### src/rtl/compare_pkg.sv
// Shared definitions for the compare scheduler: branch funct3 codes and
// the result-slot state encoding.
package compare_pkg;

    localparam logic [2:0] F_EQ  = 3'b000;
    localparam logic [2:0] F_NE  = 3'b001;
    localparam logic [2:0] F_LT  = 3'b100;
    localparam logic [2:0] F_GE  = 3'b101;
    localparam logic [2:0] F_LTU = 3'b110;
    localparam logic [2:0] F_GEU = 3'b111;

    typedef enum logic {
        ST_IDLE = 1'b0,
        ST_HOLD = 1'b1
    } state_e;

endpackage

### src/rtl/comparator_eq.sv
// Zero detector on a subtraction result: eq is high when the difference is zero.
module comparator_eq #(
    parameter int unsigned WIDTH = 64
) (
    input  logic [WIDTH-1:0] s,
    output logic             eq
);

    assign eq = (s == '0);

endmodule

### src/rtl/comparator_scheduler.sv
// Two-port round-robin scheduler around one shared subtract-and-compare
// datapath, returning RISC-V branch conditions through a registered response slot.
module comparator_scheduler
    import compare_pkg::*;
#(
    parameter int unsigned WIDTH = 64
) (
    input  logic             clk,
    input  logic             rst_n,

    input  logic             req0_valid,
    output logic             req0_ready,
    input  logic [WIDTH-1:0] req0_a,
    input  logic [WIDTH-1:0] req0_b,
    input  logic [2:0]       req0_funct,
    output logic             resp0_valid,
    input  logic             resp0_ready,
    output logic             resp0_taken,
    output logic             resp0_err,

    input  logic             req1_valid,
    output logic             req1_ready,
    input  logic [WIDTH-1:0] req1_a,
    input  logic [WIDTH-1:0] req1_b,
    input  logic [2:0]       req1_funct,
    output logic             resp1_valid,
    input  logic             resp1_ready,
    output logic             resp1_taken,
    output logic             resp1_err
);

    state_e r_state;
    logic   r_own;
    logic   r_prio;
    logic   r_taken;
    logic   r_err;

    logic             w_hold;
    logic             w_own_ready;
    logic             w_free;
    logic             w_grant;
    logic             w_accept;
    logic [WIDTH-1:0] w_a;
    logic [WIDTH-1:0] w_b;
    logic [2:0]       w_funct;
    logic [WIDTH:0]   w_diff;
    logic             w_eq;
    logic             w_lt;
    logic             w_ltu;
    logic             w_taken;
    logic             w_err;

    assign w_hold      = (r_state == ST_HOLD);
    assign w_own_ready = r_own ? resp1_ready : resp0_ready;
    // The slot frees in the same cycle its owner consumes the result.
    assign w_free      = ~w_hold | w_own_ready;

    assign w_grant  = (req0_valid & req1_valid) ? r_prio : req1_valid;
    // Readies are masked during reset so nothing is accepted while rst_n is low.
    assign w_accept = rst_n & w_free & (req0_valid | req1_valid);

    assign req0_ready = w_accept & ~w_grant;
    assign req1_ready = w_accept & w_grant;

    assign w_a     = w_grant ? req1_a : req0_a;
    assign w_b     = w_grant ? req1_b : req0_b;
    assign w_funct = w_grant ? req1_funct : req0_funct;

    assign w_diff = {1'b0, w_a} - {1'b0, w_b};

    comparator_eq #(
        .WIDTH (WIDTH)
    ) u_eq (
        .s  (w_diff[WIDTH-1:0]),
        .eq (w_eq)
    );

    // With differing signs the subtraction can overflow, so the sign of a decides.
    assign w_lt  = (w_a[WIDTH-1] != w_b[WIDTH-1]) ? w_a[WIDTH-1] : w_diff[WIDTH-1];
    assign w_ltu = w_diff[WIDTH];

    always_comb begin
        w_taken = 1'b0;
        w_err   = 1'b0;
        case (w_funct)
            F_EQ:    w_taken = w_eq;
            F_NE:    w_taken = ~w_eq;
            F_LT:    w_taken = w_lt;
            F_GE:    w_taken = ~w_lt;
            F_LTU:   w_taken = w_ltu;
            F_GEU:   w_taken = ~w_ltu;
            default: w_err   = 1'b1;
        endcase
    end

    always_ff @(posedge clk) begin
        if (!rst_n) begin
            r_state <= ST_IDLE;
            r_own   <= 1'b0;
            r_prio  <= 1'b0;
            r_taken <= 1'b0;
            r_err   <= 1'b0;
        end else begin
            case (r_state)
                ST_IDLE: begin
                    if (w_accept) begin
                        r_state <= ST_HOLD;
                    end
                end
                ST_HOLD: begin
                    if (w_own_ready && !w_accept) begin
                        r_state <= ST_IDLE;
                    end
                end
                default: r_state <= ST_IDLE;
            endcase
            if (w_accept) begin
                r_own   <= w_grant;
                r_prio  <= ~w_grant;
                r_taken <= w_taken;
                r_err   <= w_err;
            end
        end
    end

    assign resp0_valid = w_hold & ~r_own;
    assign resp1_valid = w_hold & r_own;
    assign resp0_taken = resp0_valid & r_taken;
    assign resp0_err   = resp0_valid & r_err;
    assign resp1_taken = resp1_valid & r_taken;
    assign resp1_err   = resp1_valid & r_err;

endmodule

### config.mk
export PLATFORM = asap7
export DESIGN_NAME = comparator_scheduler
export DESIGN_NICKNAME = d
export VERILOG_FILES = /design/src/rtl/compare_pkg.sv /design/src/rtl/comparator_eq.sv /design/src/rtl/comparator_scheduler.sv
export SDC_FILE = /design/constraint.sdc
export NUM_CORES = 1
export LEC_CHECK = 0
export BUFFER_PORTS_ARGS = -buffer_cell BUFx2_ASAP7_75t_R
export CAP_MARGIN = 30
export CORE_MARGIN = 2
export CORE_UTILIZATION = 40
export CORNER = WC
export CTS_BUF_LIST = BUFx8_ASAP7_75t_R
export CTS_CLUSTER_DIAMETER = 50
export DETAILED_ROUTE_END_ITERATION = 6
export PLACE_DENSITY_LB_ADDON = 0.1
export SLEW_MARGIN = 20
export SYNTH_ARGS = -nofsm -noshare
export SYNTH_HDL_FRONTEND = slang
export SYNTH_HIERARCHICAL = 1
export SYNTH_MINIMUM_KEEP_SIZE = 0
export SYNTH_SLANG_ARGS = --single-unit
### constraint.sdc
# times in ps, capacitances in fF
create_clock -name clk -period 2050 [get_ports clk]
set_input_delay 102.5 -clock clk [delete_from_list [all_inputs] [get_ports clk]]
set_output_delay 102.5 -clock clk [all_outputs]
set_load 5 [all_outputs]
==> reports/results.txt, run 1 <==
outcome: complete, no violations
DR vias: 12,700
simple-gate share of the synthesized area: 0.280
Clock Pin Slew Worst Setup and Hold Paths: 14 ps
fin crit share: 0.738
Final setup viols: 0
final clock skew: 1.04 ps
Die Y: 22.2 um
Static Leak: 1670 nW
largest family of logic cells by synthesized area: compound AO/OA/AOI/OAI gates
RSZ-0062 raised after global routing: no
Synth Register Bits: 5
DR vias/cell: 7.79
ANT nets after route: 0
crit path kind: in2reg
setup TNS: 0 ps
crit path max fanout: 46
Synth Instances: 1,268
max-cap violations: 0
Residual DRC: 0
ys flop type: DFFHQNx1
Seq/Total Area, Yosys: 0.0110
Total Wirelength: 4240 um
Worst Tran Pin Value: 216 ps
asr flop ratio synth: 0
WL per Instance: 2.60 um
maximum clock path buffer count: 2
Slowest-stage cell, CP: AO21x2
Filler cells: 1,991
Power Density: 726 nW/um^2
Ports: 276
CTS buffer count: 3
VDD IR max: 0.200 mV
hpwl dp: 3630 um
Cell Rows: 66
setup bufs post-CTS: 0
Adder-Cell Fraction of Synth Area: 0.0663
Worst slew margin: 0.324
first-pass GRT wire length: 6290 um
H-tree lvl count: 1
CP Data Arrival Time: 1550 ps
# diodes: 0
layout cell share with drive strength beyond 1: 0.566
post-synthesis compound-gate area fraction: 0.375
FMAX: 0.661 GHz
CP Capture Type: flop
Tot GR Track Use: 0.0986
DP Worst Slack: 465 ps
Detailed Route Iter0 Violations: 242
drt first pass iters: 4
Worst path max stage delay: 141 ps
Gates resized, CTS repair: 0
CP required: 2088 ps
grt total ovfl: 0
Mapped Area: 133 um^2
initial core utilization: 0.411
PortBufs: 275
Worst-Skew Late Latency: 58 ps
Avg Inst Size Synth: 0.105 um^2
Nets: 1,770
most used cell, CP: OA21x2
Die X-Extent: 22.2 um
final hold vios: 0
vias in the first global route: 11,400
Setup WS post-layout: 538 ps
CTS tree: done
Sink Count: 5
most common cell after layout, fill and taps aside: BUFx2
Yosys warnings: 33
hold buffer count at CTS: 0
Placer Congestion: 0.590
die area: 494 um^2
Syn Nets: 1,538
Min-Delay Path Class: in2reg
core footprint: 323 um^2
clock root buffer: BUFx8
Distinct cells, synth: 46
Worst setup SP type: input port
largest net degree at the start of global routing: 81
Slew Limit Fails: 0
xor/xnor share of the synthesized area: 0.190
synthesis-to-layout area growth: 16.1%
commonest non-fill, non-tap cells in the layout: BUFx2, INVx1, OA21x2, XNOR2x2, AO21x1
Final min period: 1512 ps
==> power breakdown <==
part / switching [W] / internal [W] / total [W]
clock network: 0.00000114 / 0.00000393 / 0.00000508
registers: 0.000000264 / 0.00000260 / 0.00000288
logic: 0.0000473 / 0.0000551 / 0.000104
total: 0.0000487 / 0.0000616 / 0.000112
==> critical path: cells and delay by family <==
| family | cells | cell delay, ps |
|---|---|---|
| adders and majority gates | 1 | 67 |
| and+or+nand+nor | 7 | 315 |
| buffers and inverters | 4 | 327 |
| AOI/OAI and AO/OA | 13 | 664 |
| xor gates and xnor gates | 1 | 42 |
==> flip-flops by register name, summed over array words and instances, names as in the netlist <==
| name | count |
|---|---|
| r_own | 1 |
| r_err | 1 |
| r_state | 1 |
| r_taken | 1 |
| r_prio | 1 |
==> Yosys cell counts, types with 4 or more instances <==
master | n | area, um^2
OA31x2 | 7 | 1.53
OA22x2 | 4 | 0.583
OR2x2 | 50 | 4.37
AND4x1 | 11 | 1.12
AO21x1 | 118 | 10.3
INVx1 | 134 | 5.86
AND3x1 | 82 | 7.17
NOR3x1 | 5 | 0.802
NOR2x1 | 25 | 2.19
AOI211x1 | 6 | 1.05
NAND2x1 | 57 | 4.99
XOR2x2 | 29 | 4.65
AO211x2 | 7 | 1.63
MAJx2 | 64 | 8.40
OR4x1 | 33 | 3.37
OA211x2 | 62 | 7.23
XNOR2x1 | 7 | 1.22
AND2x2 | 75 | 6.56
BUFx3 | 4 | 0.350
OR3x1 | 54 | 4.72
OAI21x1 | 28 | 3.27
XNOR2x2 | 121 | 19.4
OA221x2 | 5 | 1.17
OR5x1 | 11 | 1.28
DFFHQNx1 | 5 | 1.46
AOI21x1 | 50 | 5.83
OA21x2 | 127 | 13.0
AO221x1 | 16 | 2.33
BUFx2 | 48 | 3.50
==> layer usage <==
metal  up-vias  wire length (um)  GRT usage
M5           4               166     0.0182
M1        4977                 -          -
M3         759              1750      0.174
M2        6831              1790      0.247
M4         137               532     0.0422
M7           -                 0          0
M6           0                 0          0
==> per-stage QoR <==
stage	hold slack [ps]	utilization	area, um^2	std cells	total power [W]
finish	86.7	0.477	154	1631	0.000112
global route	87.0	0.477	154	1631	0.000117
CTS	85.7	0.475	154	1629	0.000111
detailed placement	102	0.473	153	1625	0.000106
global placement	102	0.473	153	1625	0.000106
floorplan	97.9	-	133	1268	0.0000880
==> area by class of cell <==
type | instances | area [um^2] | share of cell area
Clock buffer | 3 | 0.525 | 0.00340
Multi-Input combinational cell | 1072 | 121 | 0.785
Tap cell | 132 | 3.85 | 0.0250
Sequential cell | 5 | 1.46 | 0.00946
Clock inverter | 1 | 0.0437 | 0.000284
Inverter | 135 | 5.93 | 0.0385
Timing Repair Buffer | 283 | 21.3 | 0.138
==> path summary, 6_finish.rpt <==
| path | to | cells after the start | from | slack (ps) |
|---|---|---|---|---|
| worst max-delay path | r_taken$_SDFFE_PN0P_ | 26 | req1_valid | 538 |
| worst min-delay path | r_own$_SDFFE_PN0P_ | 2 | rst_n | 87 |
| worst max register to register | r_taken$_SDFFE_PN0P_ | 25 | r_prio$_SDFFE_PN0P_ | 647 |
| worst min register to register | r_err$_SDFFE_PN0P_ | 2 | r_err$_SDFFE_PN0P_ | 103 |
==> logic make-up after synthesis <==
logic type,after synthesis
AOI/OAI and AO/OA,442
and+or+nand+nor,407
buffers and inverters,191
xor gates and xnor gates,157
adders and majority gates,66
DFF,5
No activity file was read; power rests on OpenSTA's default activity.
==> run 2: changes to the inputs <==
Clock period 2050 ps to 1246 ps, I/O delays scaled along.
==> run 2 against run 1 <==
The run now ends with negative setup slack unresolved. First-iteration DRC count shrank 5.0%. Via count up 2.7%. Final area up 4.6%. Sequential power increased by 65%. Wire length is 2.5% higher. Count of clock-buffer cells in the layout unchanged. Power rose by 71%. Critical path type is now reg2reg. Largest cell class unchanged.
==> reports/results.txt, run 2 (same netlist as run 1, synthesis figures left out) <==
DP Worst Slack: -7.83 ps
vias in the first global route: 11,900
Worst path max stage delay: 102 ps
initial core utilization: 0.411
core footprint: 323 um^2
layout cell share with drive strength beyond 1: 0.588
Critical Path Start: r_prio$_SDFFE_PN0P_
Slew Limit Fails: 0
H-tree lvl count: 1
fin crit share: 1.00
maximum clock path buffer count: 2
VDD IR max: 0.441 mV
Worst Reg-to-Reg Cells: 25
min-delay src: rst_n
die area: 494 um^2
failing checks: negative setup slack
Worst Tran Pin Value: 164 ps
hold buffer count at CTS: 0
Slowest-stage cell, CP: DFFHQNx1
M3 wire length: 1750 um
Setup WS post-layout: -1.89 ps
max-cap violations: 0
Worst setup SP type: flop
Final min period: 1248 ps
Final Power: 0.000191 W
crit path max fanout: 11
Hold Crit Depth: 2
final clock skew: 0.891 ps
final hold vios: 0
CTS buffer count: 3
reg2reg start: r_prio$_SDFFE_PN0P_
# diodes: 0
CP Data Arrival Time: 1286 ps
PortBufs: 275
Residual DRC: 0
RSZ-0062 raised after global routing: yes
clock root buffer: BUFx8
outcome: finished with violations
CP required: 1284 ps
most used cell, CP: OA21x2
Worst slew margin: 0.489
Tot GR Track Use: 0.100
Min-Delay Path Class: in2reg
most common cell after layout, fill and taps aside: BUFx2
Post-Place Cells: 1,702
Die Y: 22.2 um
Die X-Extent: 22.2 um
FMAX: 0.801 GHz
commonest non-fill, non-tap cells in the layout: BUFx2, INVx1, OA21x2, XNOR2x2, AO21x1
Nets: 1,852
largest net degree at the start of global routing: 49
hpwl dp: 3850 um
WL M4: 594 um
ANT nets after route: 0
DRT M2 WL: 1790 um
Final setup viols: 1
grt total ovfl: 0
drt first pass iters: 4
CTS tree: done
CP Capture Type: flop
Power Density: 1190 nW/um^2
Cell Count, Final, Fillers Out: 1,713
first-pass GRT wire length: 6400 um
DR vias/cell: 7.62
crit path kind: reg2reg
Static Leak: 1780 nW
Sink Count: 5
Placer Congestion: 0.583
synthesis-to-layout area growth: 21.4%
Worst-Skew Late Latency: 58 ps
Detailed Route Iter0 Violations: 230
Total Wirelength: 4350 um
Clock Pin Slew Worst Setup and Hold Paths: 15 ps
WL per Instance: 2.54 um
Cell Rows: 66
DR vias: 13,000
Ports: 276
-- run 2: cell count changes in the layout (fill, tap and decap cells not counted), sizes merged --
cell  delta
BUF     +82
-- run 2: what timing repair did --
action,in CTS,in global routing
setup buffers,0,6
resized for setup,2,5
pin swaps,1,11
setup endpoints to repair,1,1
gates cloned,0,1
-- run 2: worst max-delay path, delay by kind of cell (launching register included) --
family	cells	cell delay [ps]
xor+xnor	2	88
flops	1	102
compound gates	9	388
buf+inv	2	63
fa+ha+maj	1	66
simple gates	11	516
-- run 2: cell type report --
cell class                      instances  area [um^2]
Fill cell                            2018          162
Multi-Input combinational cell       1072          121
Timing Repair Buffer                  365         28.3
Inverter                              135         5.93
Tap cell                              132         3.85
Sequential cell                         5         1.46
Clock buffer                            3        0.525
Clock inverter                          1       0.0437
-- run 2: final timing paths --
kind	to	slack (ps)
worst min-delay path	r_own$_SDFFE_PN0P_	47
worst max-delay path	r_taken$_SDFFE_PN0P_	-2
worst max register to register	r_taken$_SDFFE_PN0P_	-2
worst min register to register	r_err$_SDFFE_PN0P_	106
-- run 2: routing by layer --
layer | GRT usage | part of all wire
M7 | 0 | 0
M6 | 0 | 0
M5 | 0.0242 | 0.048
M4 | 0.0486 | 0.14
M3 | 0.175 | 0.40
M2 | 0.243 | 0.41
-- run 2: stage by stage --
step / utilization / hold WS, ps / setup TNS, ps / cell area, um^2
global route: 0.499 / 46.5 / -40.5 / 161
global placement: 0.494 / 102 / 0 / 160
detailed placement: 0.494 / 103 / -7.83 / 160
floorplan: - / 67.3 / -9.77 / 134
finish: 0.499 / 46.6 / -1.89 / 161
CTS: 0.496 / 45.7 / 0 / 160
-- run 2: where the power goes --
| group | internal (W) | switching (W) | total, W |
|---|---|---|---|
| logic | 0.0000967 | 0.0000797 | 0.000178 |
| clock network | 0.00000647 | 0.00000196 | 0.00000844 |
| registers | 0.00000427 | 0.000000451 | 0.00000474 |
| total | 0.000107 | 0.0000821 | 0.000191 |
==> run 3: changes to the inputs <==
Settings changed: SETUP_SLACK_MARGIN from default to 40.0.
==> run 3 against run 2 <==
The run now ends clean. Core utilization rose by 0.23 points. Final area is 0.45% higher. First-iteration DRC count increased by 6.5%. Sequential share of layout area is essentially flat. Flip-flop and latch count did not move. Largest cell class unchanged.
==> reports/results.txt, run 3 (same netlist as run 1, synthesis figures left out) <==
DR vias: 13,100
reg2reg start: r_prio$_SDFFE_PN0P_
fin crit share: 0.992
final clock skew: 0.893 ps
ANT nets after route: 0
Cell Count, Final, Fillers Out: 1,721
Residual DRC: 0
clock root buffer: BUFx8
core footprint: 323 um^2
Worst slew margin: 0.482
DP Worst Slack: -7.83 ps
commonest non-fill, non-tap cells in the layout: BUFx2, INVx1, OA21x2, XNOR2x2, AO21x1
Detailed Route Iter0 Violations: 245
Reg2Reg Setup Slack: 10 ps
hold buffer count at CTS: 0
Final Cell Area: 162 um^2
PortBufs: 275
Cell Rows: 66
Worst setup SP type: flop
RSZ-0062 raised after global routing: yes
die area: 494 um^2
largest net degree at the start of global routing: 49
Tot GR Track Use: 0.101
Sink Count: 5
Post-Place Cells: 1,702
VDD IR max: 0.442 mV
max-cap violations: 0
hpwl dp: 3850 um
Critical Path End: r_taken$_SDFFE_PN0P_
grt total ovfl: 0
crit path max fanout: 4
most common cell after layout, fill and taps aside: BUFx2
Nets: 1,860
Final min period: 1236 ps
Total Wirelength: 4340 um
CTS tree: done
outcome: complete, no violations
Power Density: 1190 nW/um^2
DR vias/cell: 7.61
placed instance area: 160 um^2
Critical Path Start: r_prio$_SDFFE_PN0P_
Slew Limit Fails: 0
synthesis-to-layout area growth: 21.9%
maximum clock path buffer count: 2
Die Y: 22.2 um
Worst-Skew Late Latency: 58 ps
first-pass GRT wire length: 6420 um
Final setup viols: 0
vias in the first global route: 12,000
Min-Delay Path Class: in2reg
initial core utilization: 0.411
# diodes: 0
Worst Tran Pin Value: 166 ps
final hold vios: 0
crit path kind: reg2reg
Setup WS post-layout: 9.90 ps
WL per Instance: 2.52 um
Ports: 276
drt first pass iters: 4
CTS buffer count: 3
Worst Reg-to-Reg Cells: 25
FMAX: 0.809 GHz
Crit Reg-Reg Endpoint: r_taken$_SDFFE_PN0P_
Placer Congestion: 0.583
Clock Pin Slew Worst Setup and Hold Paths: 15 ps
setup TNS: 0 ps
CP required: 1284 ps
Static Leak: 1790 nW
CP Data Arrival Time: 1275 ps
H-tree lvl count: 1
Die X-Extent: 22.2 um
CP Capture Type: flop
layout cell share with drive strength beyond 1: 0.590
-- run 3: cell count changes in the layout (fill, tap and decap cells not counted) --
cell | before | now
AND2x4 | 1 | 2
BUFx6f | 15 | 14
BUFx2 | 337 | 346
AND2x2 | 75 | 74
BUFx12f | 2 | 3
BUFx4 | 1 | 0
-- run 3: area by class of cell --
type	instances	area (um^2)
clock buffer	3	0.525
clock inverter	1	0.0437
fill	2012	161
inverter	135	5.93
multi-input combinational	1072	121
sequential	5	1.46
tap	132	3.85
timing repair buffer	373	29.0
-- run 3: worst min-delay path by stage --
| stage | start | end | cells past startpoint |
|---|---|---|---|
| after floorplan | rst_n | r_own$_SDFFE_PN0P_ | 1 |
| after global placement | r_err$_SDFFE_PN0P_ | r_err$_SDFFE_PN0P_ | 2 |
| after detailed placement | r_err$_SDFFE_PN0P_ | r_err$_SDFFE_PN0P_ | 2 |
| after CTS | rst_n | r_own$_SDFFE_PN0P_ | 2 |
| after global routing | rst_n | r_own$_SDFFE_PN0P_ | 2 |
| final | rst_n | r_own$_SDFFE_PN0P_ | 2 |
-- run 3: per-layer routing --
metal | GRT usage | part of all wire | vias up | wire, um
M7 | 0 | 0 | - | 0
M6 | 0 | 0 | 0 | 0
M5 | 0.0238 | 0.047 | 0 | 204
M4 | 0.0487 | 0.14 | 129 | 597
M3 | 0.177 | 0.41 | 791 | 1760
M2 | 0.243 | 0.41 | 7013 | 1780
M1 | - | - | 5157 | -
-- run 3: critical path, stage by stage (launching register included) --
cell and delay (ps):
DFFHQNx1 102, NAND2x2 49, BUFx2 41, AND3x1 43, OR2x2 36, XNOR2x2 58
OR4x1 69, OA211x2 56, OA211x2 52, AO21x1 42, OA21x2 41, OA211x2 51
OA21x2 41, OA21x2 41, FAx1 67, OR4x1 60, OR5x1 61, OR4x1 67
NOR2x2 17, OA21x2 33, XOR2x2 41, OAI21x1 26, INVx1 24, AND3x1 28
OR3x1 49, NOR3x1 17
-- run 3: metrics by stage --
| step | hold WS (ps) | util | total power, W |
|---|---|---|---|
| after floorplan | 67.3 | - | 0.000145 |
| after global placement | 102 | 0.494 | 0.000181 |
| after detailed placement | 103 | 0.494 | 0.000181 |
| after CTS | 45.7 | 0.500 | 0.000192 |
| after global routing | 46.5 | 0.501 | 0.000200 |
| final | 46.5 | 0.501 | 0.000192 |
-- run 3: power breakdown --
part / switching, W / internal (W)
logic: 0.0000797 / 0.0000975
registers: 0.000000450 / 0.00000427
clock network: 0.00000196 / 0.00000647
total: 0.0000821 / 0.000108
-- run 3: what timing repair did --
action                     in CTS  in global routing
gates cloned                    0                  0
resized for setup               9                  1
setup endpoints to repair       1                  1
setup buffers                  13                  2
pin swaps                      19                  5
